File: src/rtl/ram_arbiter_pkg.sv
// Shared types and constants for the two-port RAM arbiter.
package ram_arbiter_pkg;

  // FSM encoding, fixed so that state dumps read the same everywhere.
  typedef enum logic [1:0] {
    S_IDLE   = 2'd0,
    S_ACCESS = 2'd1,
    S_DONE   = 2'd2
  } state_t;

  // Requester identifiers.
  localparam logic PORT_CPU = 1'b0;
  localparam logic PORT_DBG = 1'b1;

  // Access counter width; LATENCY is limited to 1..15.
  localparam int CNT_W = 4;

endpackage

File: src/rtl/ram_arbiter_if.sv
// Bundle of the requester handshakes and the RAM-side bus of ram_arbiter.
// slave: the arbiter's view. master: the surrounding system (requesters and RAM).
interface ram_arbiter_if #(
  parameter int ADDR_WIDTH = 8,
  parameter int DATA_WIDTH = 32
);

  // Port 0: Memory stage
  logic                  cpu_req;
  logic                  cpu_we;
  logic [ADDR_WIDTH-1:0] cpu_addr;
  logic [DATA_WIDTH-1:0] cpu_wdata;
  logic [DATA_WIDTH-1:0] cpu_rdata;
  logic                  cpu_done;
  logic                  cpu_stall;

  // Port 1: debug / loader
  logic                  dbg_req;
  logic                  dbg_we;
  logic [ADDR_WIDTH-1:0] dbg_addr;
  logic [DATA_WIDTH-1:0] dbg_wdata;
  logic [DATA_WIDTH-1:0] dbg_rdata;
  logic                  dbg_done;

  // RAM side
  logic                  ram_enable;
  logic                  ram_we;
  logic [ADDR_WIDTH-1:0] ram_addr;
  logic [DATA_WIDTH-1:0] ram_wdata;
  logic [DATA_WIDTH-1:0] ram_rdata;

  logic                  busy;

  modport slave (
    input  cpu_req, cpu_we, cpu_addr, cpu_wdata,
    output cpu_rdata, cpu_done, cpu_stall,
    input  dbg_req, dbg_we, dbg_addr, dbg_wdata,
    output dbg_rdata, dbg_done,
    output ram_enable, ram_we, ram_addr, ram_wdata,
    input  ram_rdata,
    output busy
  );

  modport master (
    output cpu_req, cpu_we, cpu_addr, cpu_wdata,
    input  cpu_rdata, cpu_done, cpu_stall,
    output dbg_req, dbg_we, dbg_addr, dbg_wdata,
    input  dbg_rdata, dbg_done,
    input  ram_enable, ram_we, ram_addr, ram_wdata,
    output ram_rdata,
    input  busy
  );

endinterface

File: src/rtl/ram_arbiter_rr_pick2.sv
// Combinational two-requester round-robin picker.
// With a single requester it is granted; on contention the port that did not
// win the previous contention (i_last) is granted.
module rr_pick2
  import ram_arbiter_pkg::*;
(
  input  logic [1:0] i_req,
  input  logic       i_last,
  output logic       o_grant_valid,
  output logic       o_grant_id
);

  // Choose the granted port from the request pair and the previous winner.
  always_comb begin
    o_grant_valid = |i_req;
    o_grant_id    = PORT_CPU;
    if (i_req == 2'b11) begin
      o_grant_id = ~i_last;
    end else if (i_req[1]) begin
      o_grant_id = PORT_DBG;
    end
  end

endmodule

File: src/rtl/ram_arbiter.sv
// Shares a single-port RAM between the Memory stage (port 0) and a
// debug/loader port (port 1). One request is latched at a time, the RAM lines
// are held for LATENCY cycles, then the granted port gets a one-cycle done.
module ram_arbiter
  import ram_arbiter_pkg::*;
#(
  parameter int ADDR_WIDTH = 8,
  parameter int DATA_WIDTH = 32,
  parameter int LATENCY    = 2
) (
  input  logic           clock,
  input  logic           reset,
  ram_arbiter_if.slave   bus
);

  localparam logic [CNT_W-1:0] CNT_INIT = CNT_W'(LATENCY - 1);

  state_t                r_state;
  state_t                w_state_nxt;
  logic [CNT_W-1:0]      r_cnt;
  logic                  r_last;
  logic                  r_port;
  logic                  r_we;
  logic [ADDR_WIDTH-1:0] r_addr;
  logic [DATA_WIDTH-1:0] r_wdata;
  logic [DATA_WIDTH-1:0] r_cpu_rdata;
  logic [DATA_WIDTH-1:0] r_dbg_rdata;

  logic                  r_ram_enable;
  logic                  r_ram_we;
  logic [ADDR_WIDTH-1:0] r_ram_addr;
  logic [DATA_WIDTH-1:0] r_ram_wdata;

  logic [1:0]            w_req;
  logic                  w_grant_valid;
  logic                  w_grant_id;
  logic                  w_sel_we;
  logic [ADDR_WIDTH-1:0] w_sel_addr;
  logic [DATA_WIDTH-1:0] w_sel_wdata;
  logic                  w_cpu_done;
  logic                  w_dbg_done;

  assign w_req = {bus.dbg_req, bus.cpu_req};

  rr_pick2 u_pick (
    .i_req         (w_req),
    .i_last        (r_last),
    .o_grant_valid (w_grant_valid),
    .o_grant_id    (w_grant_id)
  );

  // State register.
  always_ff @(posedge clock) begin
    if (reset) begin
      r_state <= S_IDLE;
    end else begin
      r_state <= w_state_nxt;
    end
  end

  // Next-state logic: IDLE -> ACCESS on any request, ACCESS -> DONE when the
  // counter expires, DONE always returns to IDLE.
  always_comb begin
    w_state_nxt = r_state;
    case (r_state)
      S_IDLE:   if (w_grant_valid) w_state_nxt = S_ACCESS;
      S_ACCESS: if (r_cnt == '0)   w_state_nxt = S_DONE;
      S_DONE:   w_state_nxt = S_IDLE;
      default:  w_state_nxt = S_IDLE;
    endcase
  end

  // Access attributes for the next RAM cycle: the granted port's inputs while
  // IDLE, the latched copy once the transaction has started.
  always_comb begin
    w_sel_we    = r_we;
    w_sel_addr  = r_addr;
    w_sel_wdata = r_wdata;
    if (r_state == S_IDLE) begin
      if (w_grant_id == PORT_DBG) begin
        w_sel_we    = bus.dbg_we;
        w_sel_addr  = bus.dbg_addr;
        w_sel_wdata = bus.dbg_wdata;
      end else begin
        w_sel_we    = bus.cpu_we;
        w_sel_addr  = bus.cpu_addr;
        w_sel_wdata = bus.cpu_wdata;
      end
    end
  end

  // Transaction latches, access counter, contention history and read data.
  // The round-robin history only moves on contention, so alternating winners
  // are guaranteed when both ports keep colliding.
  always_ff @(posedge clock) begin
    if (reset) begin
      r_cnt       <= '0;
      r_last      <= PORT_DBG;
      r_port      <= PORT_CPU;
      r_we        <= 1'b0;
      r_addr      <= '0;
      r_wdata     <= '0;
      r_cpu_rdata <= '0;
      r_dbg_rdata <= '0;
    end else begin
      case (r_state)
        S_IDLE: begin
          if (w_grant_valid) begin
            r_port  <= w_grant_id;
            r_we    <= w_sel_we;
            r_addr  <= w_sel_addr;
            r_wdata <= w_sel_wdata;
            r_cnt   <= CNT_INIT;
            if (&w_req) r_last <= w_grant_id;
          end
        end
        S_ACCESS: begin
          if (r_cnt != '0) begin
            r_cnt <= r_cnt - CNT_W'(1);
          end else if (!r_we) begin
            if (r_port == PORT_DBG) r_dbg_rdata <= bus.ram_rdata;
            else                    r_cpu_rdata <= bus.ram_rdata;
          end
        end
        default: ;
      endcase
    end
  end

  // Registered RAM strobes: driven exactly for the cycles spent in ACCESS,
  // zero otherwise, with no combinational path from the requests.
  always_ff @(posedge clock) begin
    if (reset || (w_state_nxt != S_ACCESS)) begin
      r_ram_enable <= 1'b0;
      r_ram_we     <= 1'b0;
      r_ram_addr   <= '0;
      r_ram_wdata  <= '0;
    end else begin
      r_ram_enable <= 1'b1;
      r_ram_we     <= w_sel_we;
      r_ram_addr   <= w_sel_addr;
      r_ram_wdata  <= w_sel_wdata;
    end
  end

  assign w_cpu_done = (r_state == S_DONE) && (r_port == PORT_CPU);
  assign w_dbg_done = (r_state == S_DONE) && (r_port == PORT_DBG);

  assign bus.cpu_done   = w_cpu_done;
  assign bus.dbg_done   = w_dbg_done;
  assign bus.cpu_stall  = bus.cpu_req & ~w_cpu_done;
  assign bus.cpu_rdata  = r_cpu_rdata;
  assign bus.dbg_rdata  = r_dbg_rdata;
  assign bus.ram_enable = r_ram_enable;
  assign bus.ram_we     = r_ram_we;
  assign bus.ram_addr   = r_ram_addr;
  assign bus.ram_wdata  = r_ram_wdata;
  assign bus.busy       = (r_state != S_IDLE);

endmodule

File: src/flat_wrapper.sv
// flat-port wrapper written by rule: the top's interface ports become plain ports
module ram_arbiter_flat import ram_arbiter_pkg::*;
#(
  parameter int ADDR_WIDTH = 8,
  parameter int DATA_WIDTH = 32,
  parameter int LATENCY    = 2
)
  (clock, reset, bus_cpu_req, bus_cpu_we, bus_cpu_addr, bus_cpu_wdata, bus_cpu_rdata, bus_cpu_done, bus_cpu_stall, bus_dbg_req, bus_dbg_we, bus_dbg_addr, bus_dbg_wdata, bus_dbg_rdata, bus_dbg_done, bus_ram_enable, bus_ram_we, bus_ram_addr, bus_ram_wdata, bus_ram_rdata, bus_busy);
  ram_arbiter_if #(.ADDR_WIDTH(ADDR_WIDTH), .DATA_WIDTH(DATA_WIDTH)) bus_i ();
  input  logic clock;
  input  logic reset;
  input wire logic [$bits(bus_i.cpu_req)-1:0] bus_cpu_req;
  input wire logic [$bits(bus_i.cpu_we)-1:0] bus_cpu_we;
  input wire logic [$bits(bus_i.cpu_addr)-1:0] bus_cpu_addr;
  input wire logic [$bits(bus_i.cpu_wdata)-1:0] bus_cpu_wdata;
  output wire logic [$bits(bus_i.cpu_rdata)-1:0] bus_cpu_rdata;
  output wire logic [$bits(bus_i.cpu_done)-1:0] bus_cpu_done;
  output wire logic [$bits(bus_i.cpu_stall)-1:0] bus_cpu_stall;
  input wire logic [$bits(bus_i.dbg_req)-1:0] bus_dbg_req;
  input wire logic [$bits(bus_i.dbg_we)-1:0] bus_dbg_we;
  input wire logic [$bits(bus_i.dbg_addr)-1:0] bus_dbg_addr;
  input wire logic [$bits(bus_i.dbg_wdata)-1:0] bus_dbg_wdata;
  output wire logic [$bits(bus_i.dbg_rdata)-1:0] bus_dbg_rdata;
  output wire logic [$bits(bus_i.dbg_done)-1:0] bus_dbg_done;
  output wire logic [$bits(bus_i.ram_enable)-1:0] bus_ram_enable;
  output wire logic [$bits(bus_i.ram_we)-1:0] bus_ram_we;
  output wire logic [$bits(bus_i.ram_addr)-1:0] bus_ram_addr;
  output wire logic [$bits(bus_i.ram_wdata)-1:0] bus_ram_wdata;
  input wire logic [$bits(bus_i.ram_rdata)-1:0] bus_ram_rdata;
  output wire logic [$bits(bus_i.busy)-1:0] bus_busy;
  assign bus_i.cpu_req = bus_cpu_req;
  assign bus_i.cpu_we = bus_cpu_we;
  assign bus_i.cpu_addr = bus_cpu_addr;
  assign bus_i.cpu_wdata = bus_cpu_wdata;
  assign bus_cpu_rdata = bus_i.cpu_rdata;
  assign bus_cpu_done = bus_i.cpu_done;
  assign bus_cpu_stall = bus_i.cpu_stall;
  assign bus_i.dbg_req = bus_dbg_req;
  assign bus_i.dbg_we = bus_dbg_we;
  assign bus_i.dbg_addr = bus_dbg_addr;
  assign bus_i.dbg_wdata = bus_dbg_wdata;
  assign bus_dbg_rdata = bus_i.dbg_rdata;
  assign bus_dbg_done = bus_i.dbg_done;
  assign bus_ram_enable = bus_i.ram_enable;
  assign bus_ram_we = bus_i.ram_we;
  assign bus_ram_addr = bus_i.ram_addr;
  assign bus_ram_wdata = bus_i.ram_wdata;
  assign bus_i.ram_rdata = bus_ram_rdata;
  assign bus_busy = bus_i.busy;
  ram_arbiter #(.ADDR_WIDTH(ADDR_WIDTH), .DATA_WIDTH(DATA_WIDTH), .LATENCY(LATENCY)) u_core (.clock(clock), .reset(reset), .bus(bus_i));
endmodule
File: config.mk
export PLATFORM = ihp-sg13g2
export DESIGN_NAME = ram_arbiter_flat
export DESIGN_NICKNAME = d
export VERILOG_FILES = /design/src/rtl/ram_arbiter_pkg.sv /design/src/rtl/ram_arbiter_if.sv /design/src/rtl/ram_arbiter_rr_pick2.sv /design/src/rtl/ram_arbiter.sv /design/src/flat_wrapper.sv
export SDC_FILE = /design/constraint.sdc
export NUM_CORES = 1
export LEC_CHECK = 0
export ABC_AREA = 1
export BUFFER_PORTS_ARGS = -buffer_cell sg13g2_buf_2
export CAP_MARGIN = 10
export CORE_MARGIN = 22
export CORE_UTILIZATION = 30
export CTS_CLUSTER_SIZE = 7
export DETAILED_ROUTE_END_ITERATION = 10
export HOLD_SLACK_MARGIN = 0.05
export MAX_ROUTING_LAYER = Metal4
export PLACE_DENSITY_LB_ADDON = 0.3
export REMOVE_ABC_BUFFERS = 1
export SLEW_MARGIN = 20
export SYNTH_ARGS = -nofsm -noshare
export SYNTH_HDL_FRONTEND = slang
export SYNTH_SLANG_ARGS = --single-unit
File: constraint.sdc
create_clock -name clock -period 2.8 [get_ports clock]
set_input_delay 0.14 -clock clock [delete_from_list [all_inputs] [get_ports clock]]
set_output_delay 0.14 -clock clock [all_outputs]
set_load 0.005 [all_outputs]
# ---- Word-level counts from Yosys, hierarchy flattened
# Index checks and enable logic that the tools add are counted.
dict set report classes {
  add_sub_neg 1
  n_eq_ne 6
  muxes 15
  n_bitwise 6
  reduce_logical 14
}
# operator count
set op_table {}
lappend op_table {{32-bit 2-to-1 mux} 2}
lappend op_table {{8-bit 2-to-1 mux} 2}
lappend op_table {{4-bit AND reduction} 3}
lappend op_table {{4-bit 2-to-1 mux} 2}
lappend op_table {{4-bit one-hot mux with 2 select lines} 1}
lappend op_table {{1-bit 2-to-1 mux} 5}
lappend op_table {{1-bit inverter} 5}
lappend op_table {{2-bit equality test (second input constant)} 2}
lappend op_table {{4-bit zero test} 1}
lappend op_table {{2-bit 2-to-1 mux} 2}
lappend op_table {{2-bit by 1-bit != test with 1-bit output (second input constant)} 2}
lappend op_table {{2-bit one-hot mux with 2 select lines} 1}
lappend op_table {{2-bit nonzero test} 2}
lappend op_table {{4-bit nonzero test} 1}
lappend op_table {{4-bit by 1-bit subtractor with 4-bit output (second input constant)} 1}
lappend op_table {{3-bit AND reduction} 1}
lappend op_table {{2-bit by 1-bit equality test with 1-bit output (second input constant)} 1}
lappend op_table {{1-bit logical AND} 2}
lappend op_table {{2-bit zero test} 1}
lappend op_table {{2-bit != test (second input constant)} 1}
lappend op_table {{2-bit AND reduction} 1}
lappend op_table {{2-bit OR reduction} 1}
lappend op_table {{1-bit bitwise AND} 1}
lappend op_table {{1-bit logical OR} 1}
dict set report totals {
  register_bits 155
  output_inout_bits 110
  word_cells 55
}

# ---- Depth between registers and ports, before layout
dict set report depth {
  ltp_word 6
  depth_mapped 9
}

# ---- Modules after synthesis
# A second synthesis with hierarchy kept.
dict set report unflattened {
  hier_cells 846
  hier_area_um2 14032.6
}
# module n_inst cells_each area_each_um2 seq_area_each_um2
set by_module_without_submodules {}
lappend by_module_without_submodules {ram_arbiter 1 843 13998.1 7593.3}
lappend by_module_without_submodules {rr_pick2 1 3 34.5 0.0}

# ---- Worst setup path after synthesis
# Ideal clock, no wire load.
dict set report synth_timing {
  path_kind {reg2reg}
  from {register u_core.r_cnt[0]}
  to {register u_core.r_dbg_rdata[16], in the netlist u_core.bus.dbg_rdata[16]}
  setup_ns 0.120
  arrival_time_ns 0.957
  required_time_ns 2.680
  path_slack_ns 1.723
  stages_incl_launch_ff 8
  n_path_buf 1
  synth_period_minus_slack_ns 1.077
  cell_sequence {dfrbpq_1 nor2_2 nand3_1 nor3_2 nand2_2 buf_8 nand2b_2 nor2b_2}
}
dict set report synth_between {
  elab_chain_len 3
}
# item line
set synth_rtl {}
lappend synth_rtl {{start, declared} ram_arbiter.sv:20} ;# logic [CNT_W-1:0] r_cnt;
lappend synth_rtl {{start signal, assigned} ram_arbiter.sv:119} ;# r_cnt <= r_cnt - CNT_W'(1);
lappend synth_rtl {{4-bit nonzero test} ram_arbiter.sv:118} ;# if (r_cnt != '0) begin
lappend synth_rtl {{1-bit inverter (no line)} n/a}
lappend synth_rtl {{4-bit AND reduction (no line)} n/a}
lappend synth_rtl {{end signal, assigned} ram_arbiter.sv:121} ;# if (r_port == PORT_DBG) r_dbg_rdata <= bus.ram_rdata;
lappend synth_rtl {{end, declared} ram_arbiter.sv:27} ;# logic [DATA_WIDTH-1:0] r_dbg_rdata;
# No other way between the ends.
# A chain may end at the register's enable or synchronous reset.

# ---- Worst setup path after layout
dict set report layout_timing {
  from {input port bus_cpu_req}
  to {register u_core.r_ram_wdata[16], in the netlist u_core.bus.ram_wdata[16]}
}
dict set report layout_between {
  elab_chain_len 5
  word_cells_on_any_way 9
}
# item line
set layout_rtl {}
lappend layout_rtl {{start, declared} flat_wrapper.sv:12} ;# input wire logic [$bits(bus_i.cpu_req)-1:0] bus_cpu_req;
lappend layout_rtl {{2-bit OR reduction} ram_arbiter_rr_pick2.sv:15} ;# o_grant_valid = |i_req;
lappend layout_rtl {{2-bit 2-to-1 mux} ram_arbiter.sv:66} ;# S_IDLE: if (w_grant_valid) w_state_nxt = S_ACCESS;
lappend layout_rtl {{2-bit one-hot mux with 2 select lines} ram_arbiter.sv:65} ;# case (r_state)
lappend layout_rtl {{2-bit by 1-bit != test with 1-bit output} ram_arbiter.sv:133} ;# if (reset || (w_state_nxt != S_ACCESS)) begin
lappend layout_rtl {{1-bit logical OR} ram_arbiter.sv:133}
lappend layout_rtl {{end signal, assigned} ram_arbiter.sv:142} ;# r_ram_wdata <= w_sel_wdata;
lappend layout_rtl {{end, declared} ram_arbiter.sv:32} ;# logic [DATA_WIDTH-1:0] r_ram_wdata;
# Several ways; a longest one is shown, not always the timed one.

==> qor.txt <==
Critical path class - in -> reg
Antenna violations before repair - 0
Die height - 262 um
GRT Total Usage - 9.26%
DRC Markers - 0
Metal2 Routed Length - 17700 um
GPL Wtd Cong - 0.740
Failing checks - max-fanout violations
Initial DRT Pass Iterations - 4
Maximum clock frequency - 482 MHz
Hold endpoint - u_core.bus.cpu_rdata[0]$_SDFFE_PP0P_
Max-fanout violation count - 1
Worst EP required - 3.05 ns
Vias in the first global route - 7473
Sequential-to-total area share from yosys stat - 53.1%
Antenna diodes - 0
Area delta synth->final - 39.0%
Mux cell area share after synthesis - 0%
Crit path max fanout - 8
I/O Buffers - 227
RSZ-0062 raised after global routing - no
Num CTS Buffers - 49
Final-report hold violation count - 0
Fillcell total - 2937
Via/cell ratio - 4.93
Root Buffer - buf_8
Worst Tran Pin Value - 0.568 ns
Core Footprint - 47000 um2
Die X - 262 um
Tmin final - 2.07 ns
Largest net degree at the start of global routing - 17
Io pins - 228
Placed insts - 1289
Starting Density - 30.5%
Metal3 wire len - 16800 um
Multi-input combinational cell area - 5760 um2
Reg clk slew, reported paths - 0.03 ns
Synth Cell Area - 14300 um2
Power per cell area - 346 nW/um2
Hold_sp - bus_ram_rdata[0]
Worst setup EP type - flip-flop
Share of post-route cells with drive strength above 1 - 28.7%
Hold path depth - 5
Hold crit path type - in -> reg
CTS tree - built
R2r setup slk - 0.78 ns
Data arrival time of the worst path - 2.32 ns
Layout Utilization - 42.4%
Reg2reg end - u_core.bus.ram_addr[1]$_SDFF_PP0_
Postcts setup bufs - 0
Detailed-placement wirelength estimate - 27300 um
Wirelength per Cell - 24.8 um
Final wirelength - 34800 um
Largest family of logic cells by synthesized area - simple AND/OR/NAND/NOR gates
Leakage - 1810 nW
XOR/XNOR share of the synthesized area - 0%
Routed wl Metal4 - 257 um
Startpoint types - input port
Final net count - 1515
Fraction of the mapped netlist area in compound gates - 8.88%
CTS resizes - 0
Vias post-DR - 6902
Drt initial violations - 207
N_taps - 0
Tot Pwr - 6.87 mW
Clock Latency Late Sink - 0.37 ns
GRT Residual Overflow - 0
WHS - 0.0701 ns
Bufs on Longest Clock Path - 3
Mean Syn Cell Area - 16.2 um2
R2r worst-path depth - 10
First-pass GRT wire length - 52500 um
Post-synth top area share - 53.1%
Synth warnings - 1
Post-Layout Cell Count - 1400
H-tree depth - 5
Synth Instances - 884
FF+latch count, synth - 155
Area leader, netlist - dfrbpq_1
# Max-Cap Violations - 0
Fin crit share - 74.1%
Worst r2r src - u_core.r_state[0]$_SDFF_PP0_
Largest cells by area after synthesis - dfrbpq_1 (53%), nor2_1 (7.4%), nand2b_2 (6.1%)
CP startpoint - bus_cpu_req
Worst slew margin - 77.4%
Synth cell types - 20
Final Skew - 0.00494 ns
Final ANT Viol Nets - 0
Row count - 57
Outcome - finished, violations left
Post-synthesis simple-gate area fraction - 31.4%
Slew Limit Fails - 0
Die Area - 68800 um2
Maximum vdd drop - 0.00509 V
Register Area - 7590 um2
Setup violators final - 0
Sink Count - 155
synthesized netlist by cell type:
| library cell | number |
|---|---|
| dfrbpq_1 | 155 |
| nor2_1 | 145 |
| o21ai_1 | 85 |
| nand2_1 | 83 |
| nand3_1 | 67 |
| nand2b_2 | 60 |
| nor2b_2 | 60 |
| a21oi_1 | 55 |
| nor2b_1 | 46 |
| inv_1 | 45 |
| buf_1 | 38 |
| buf_2 | 13 |
| buf_8 | 13 |
| and2_1 | 5 |
| nand2b_1 | 4 |
| nor3_1 | 4 |
| nand2_2 | 3 |
| nor2_2 | 1 |
| nor3_2 | 1 |
| tiehi | 1 |
stage by stage:
stage          instance area (um2)  setup WS, ns  setup TNS [ns]
2_1_floorplan                14700        -0.692          -47.00
3_3_place_gp                 17400          1.01               0
3_5_place_dp                 17400         0.961               0
4_1_cts                      19900         0.676               0
5_1_grt                      19900         0.458               0
6_report                     19900         0.727               0
worst max-delay path, stage by stage:
cell and delay, ns:
dlygate4sd3_1 0.38, buf_2 0.11, a21oi_1 0.45, buf_1 0.26, buf_1 0.18, buf_1 0.15
nor2b_1 0.12, nor2_1 0.05, dlygate4sd3_1 0.38, a21oi_1 0.07, nor2_1 0.04
registers in the layout (all words and copies together) (netlist names):
signal and cells:
u_core.r_cnt 4, u_core.r_we 1, u_core.r_addr 8, u_core.bus.ram_addr 8
u_core.bus.ram_we 1, u_core.r_last 1, u_core.r_port 1, u_core.bus.ram_enable 1
u_core.r_state 2, u_core.bus.cpu_rdata 32, u_core.bus.dbg_rdata 32, u_core.bus.ram_wdata 32
u_core.r_wdata 32
cells in the final DEF, fill, tap and decap left out, types with 4 or more instances in the layout:
cell           instances
buf_2                228
dfrbpq_1             155
tiehi                155
nor2_1               145
buf_1                 87
o21ai_1               85
nand2_1               83
nand3_1               67
nand2b_2              60
nor2b_2               60
dlygate4sd3_1         57
a21oi_1               55
inv_1                 50
nor2b_1               46
buf_8                 33
buf_16                16
and2_1                 5
nor3_1                 4
nand2b_1               4
kinds of logic (layout without fill, tap and decap cells):
kind of cell / after synthesis / in the layout
AOI/OAI and AO/OA: 140 / 140
buffers and inverters: 109 / 471
DFF: 155 / 155
other: 1 / 155
and+or+nand+nor: 479 / 479
timing repair:
action,4_1_cts,5_1_grt
endpoints found under the setup margin,0,0
hold buffers,57,0
hold endpoints to repair,90,0
cell type report:
cell class              instances  area share, %
clock buffers                  49           7.56
clock inverters                 5          0.137
inverters                      45           1.23
multi-input cells             619           29.0
flip-flops and latches        155           38.2
tie cells                     155           5.66
repair buffers                372           18.3
routing by layer:
metal   part of all wire (%)  GRT usage [%]
Metal2                    51           15.5
Metal3                    48           11.6
Metal4                  0.74              0
Metal5                     0              -
how the worst max path moves through the flow:
stage	end	slack, ns	depth (start not counted)
6_report	u_core.bus.ram_wdata[16]$_SDFF_PP0_	0.73	11
5_1_grt	u_core.bus.ram_wdata[16]$_SDFF_PP0_	0.46	11
4_1_cts	u_core.bus.ram_wdata[16]$_SDFF_PP0_	0.68	11
3_5_place_dp	u_core.r_addr[3]$_SDFFE_PP0P_	0.96	9
3_3_place_gp	u_core.r_wdata[23]$_SDFFE_PP0P_	1.01	9
2_1_floorplan	u_core.r_cnt[3]$_SDFFE_PP0P_	-0.69	6
where the power goes:
group | total [mW] | internal, mW | switching [mW]
sequential | 3.40 | 3.33 | 0.0752
clock | 2.47 | 1.70 | 0.770
combinational | 1.00 | 0.481 | 0.520
Note: power is estimated with default switching activity, not from simulation.
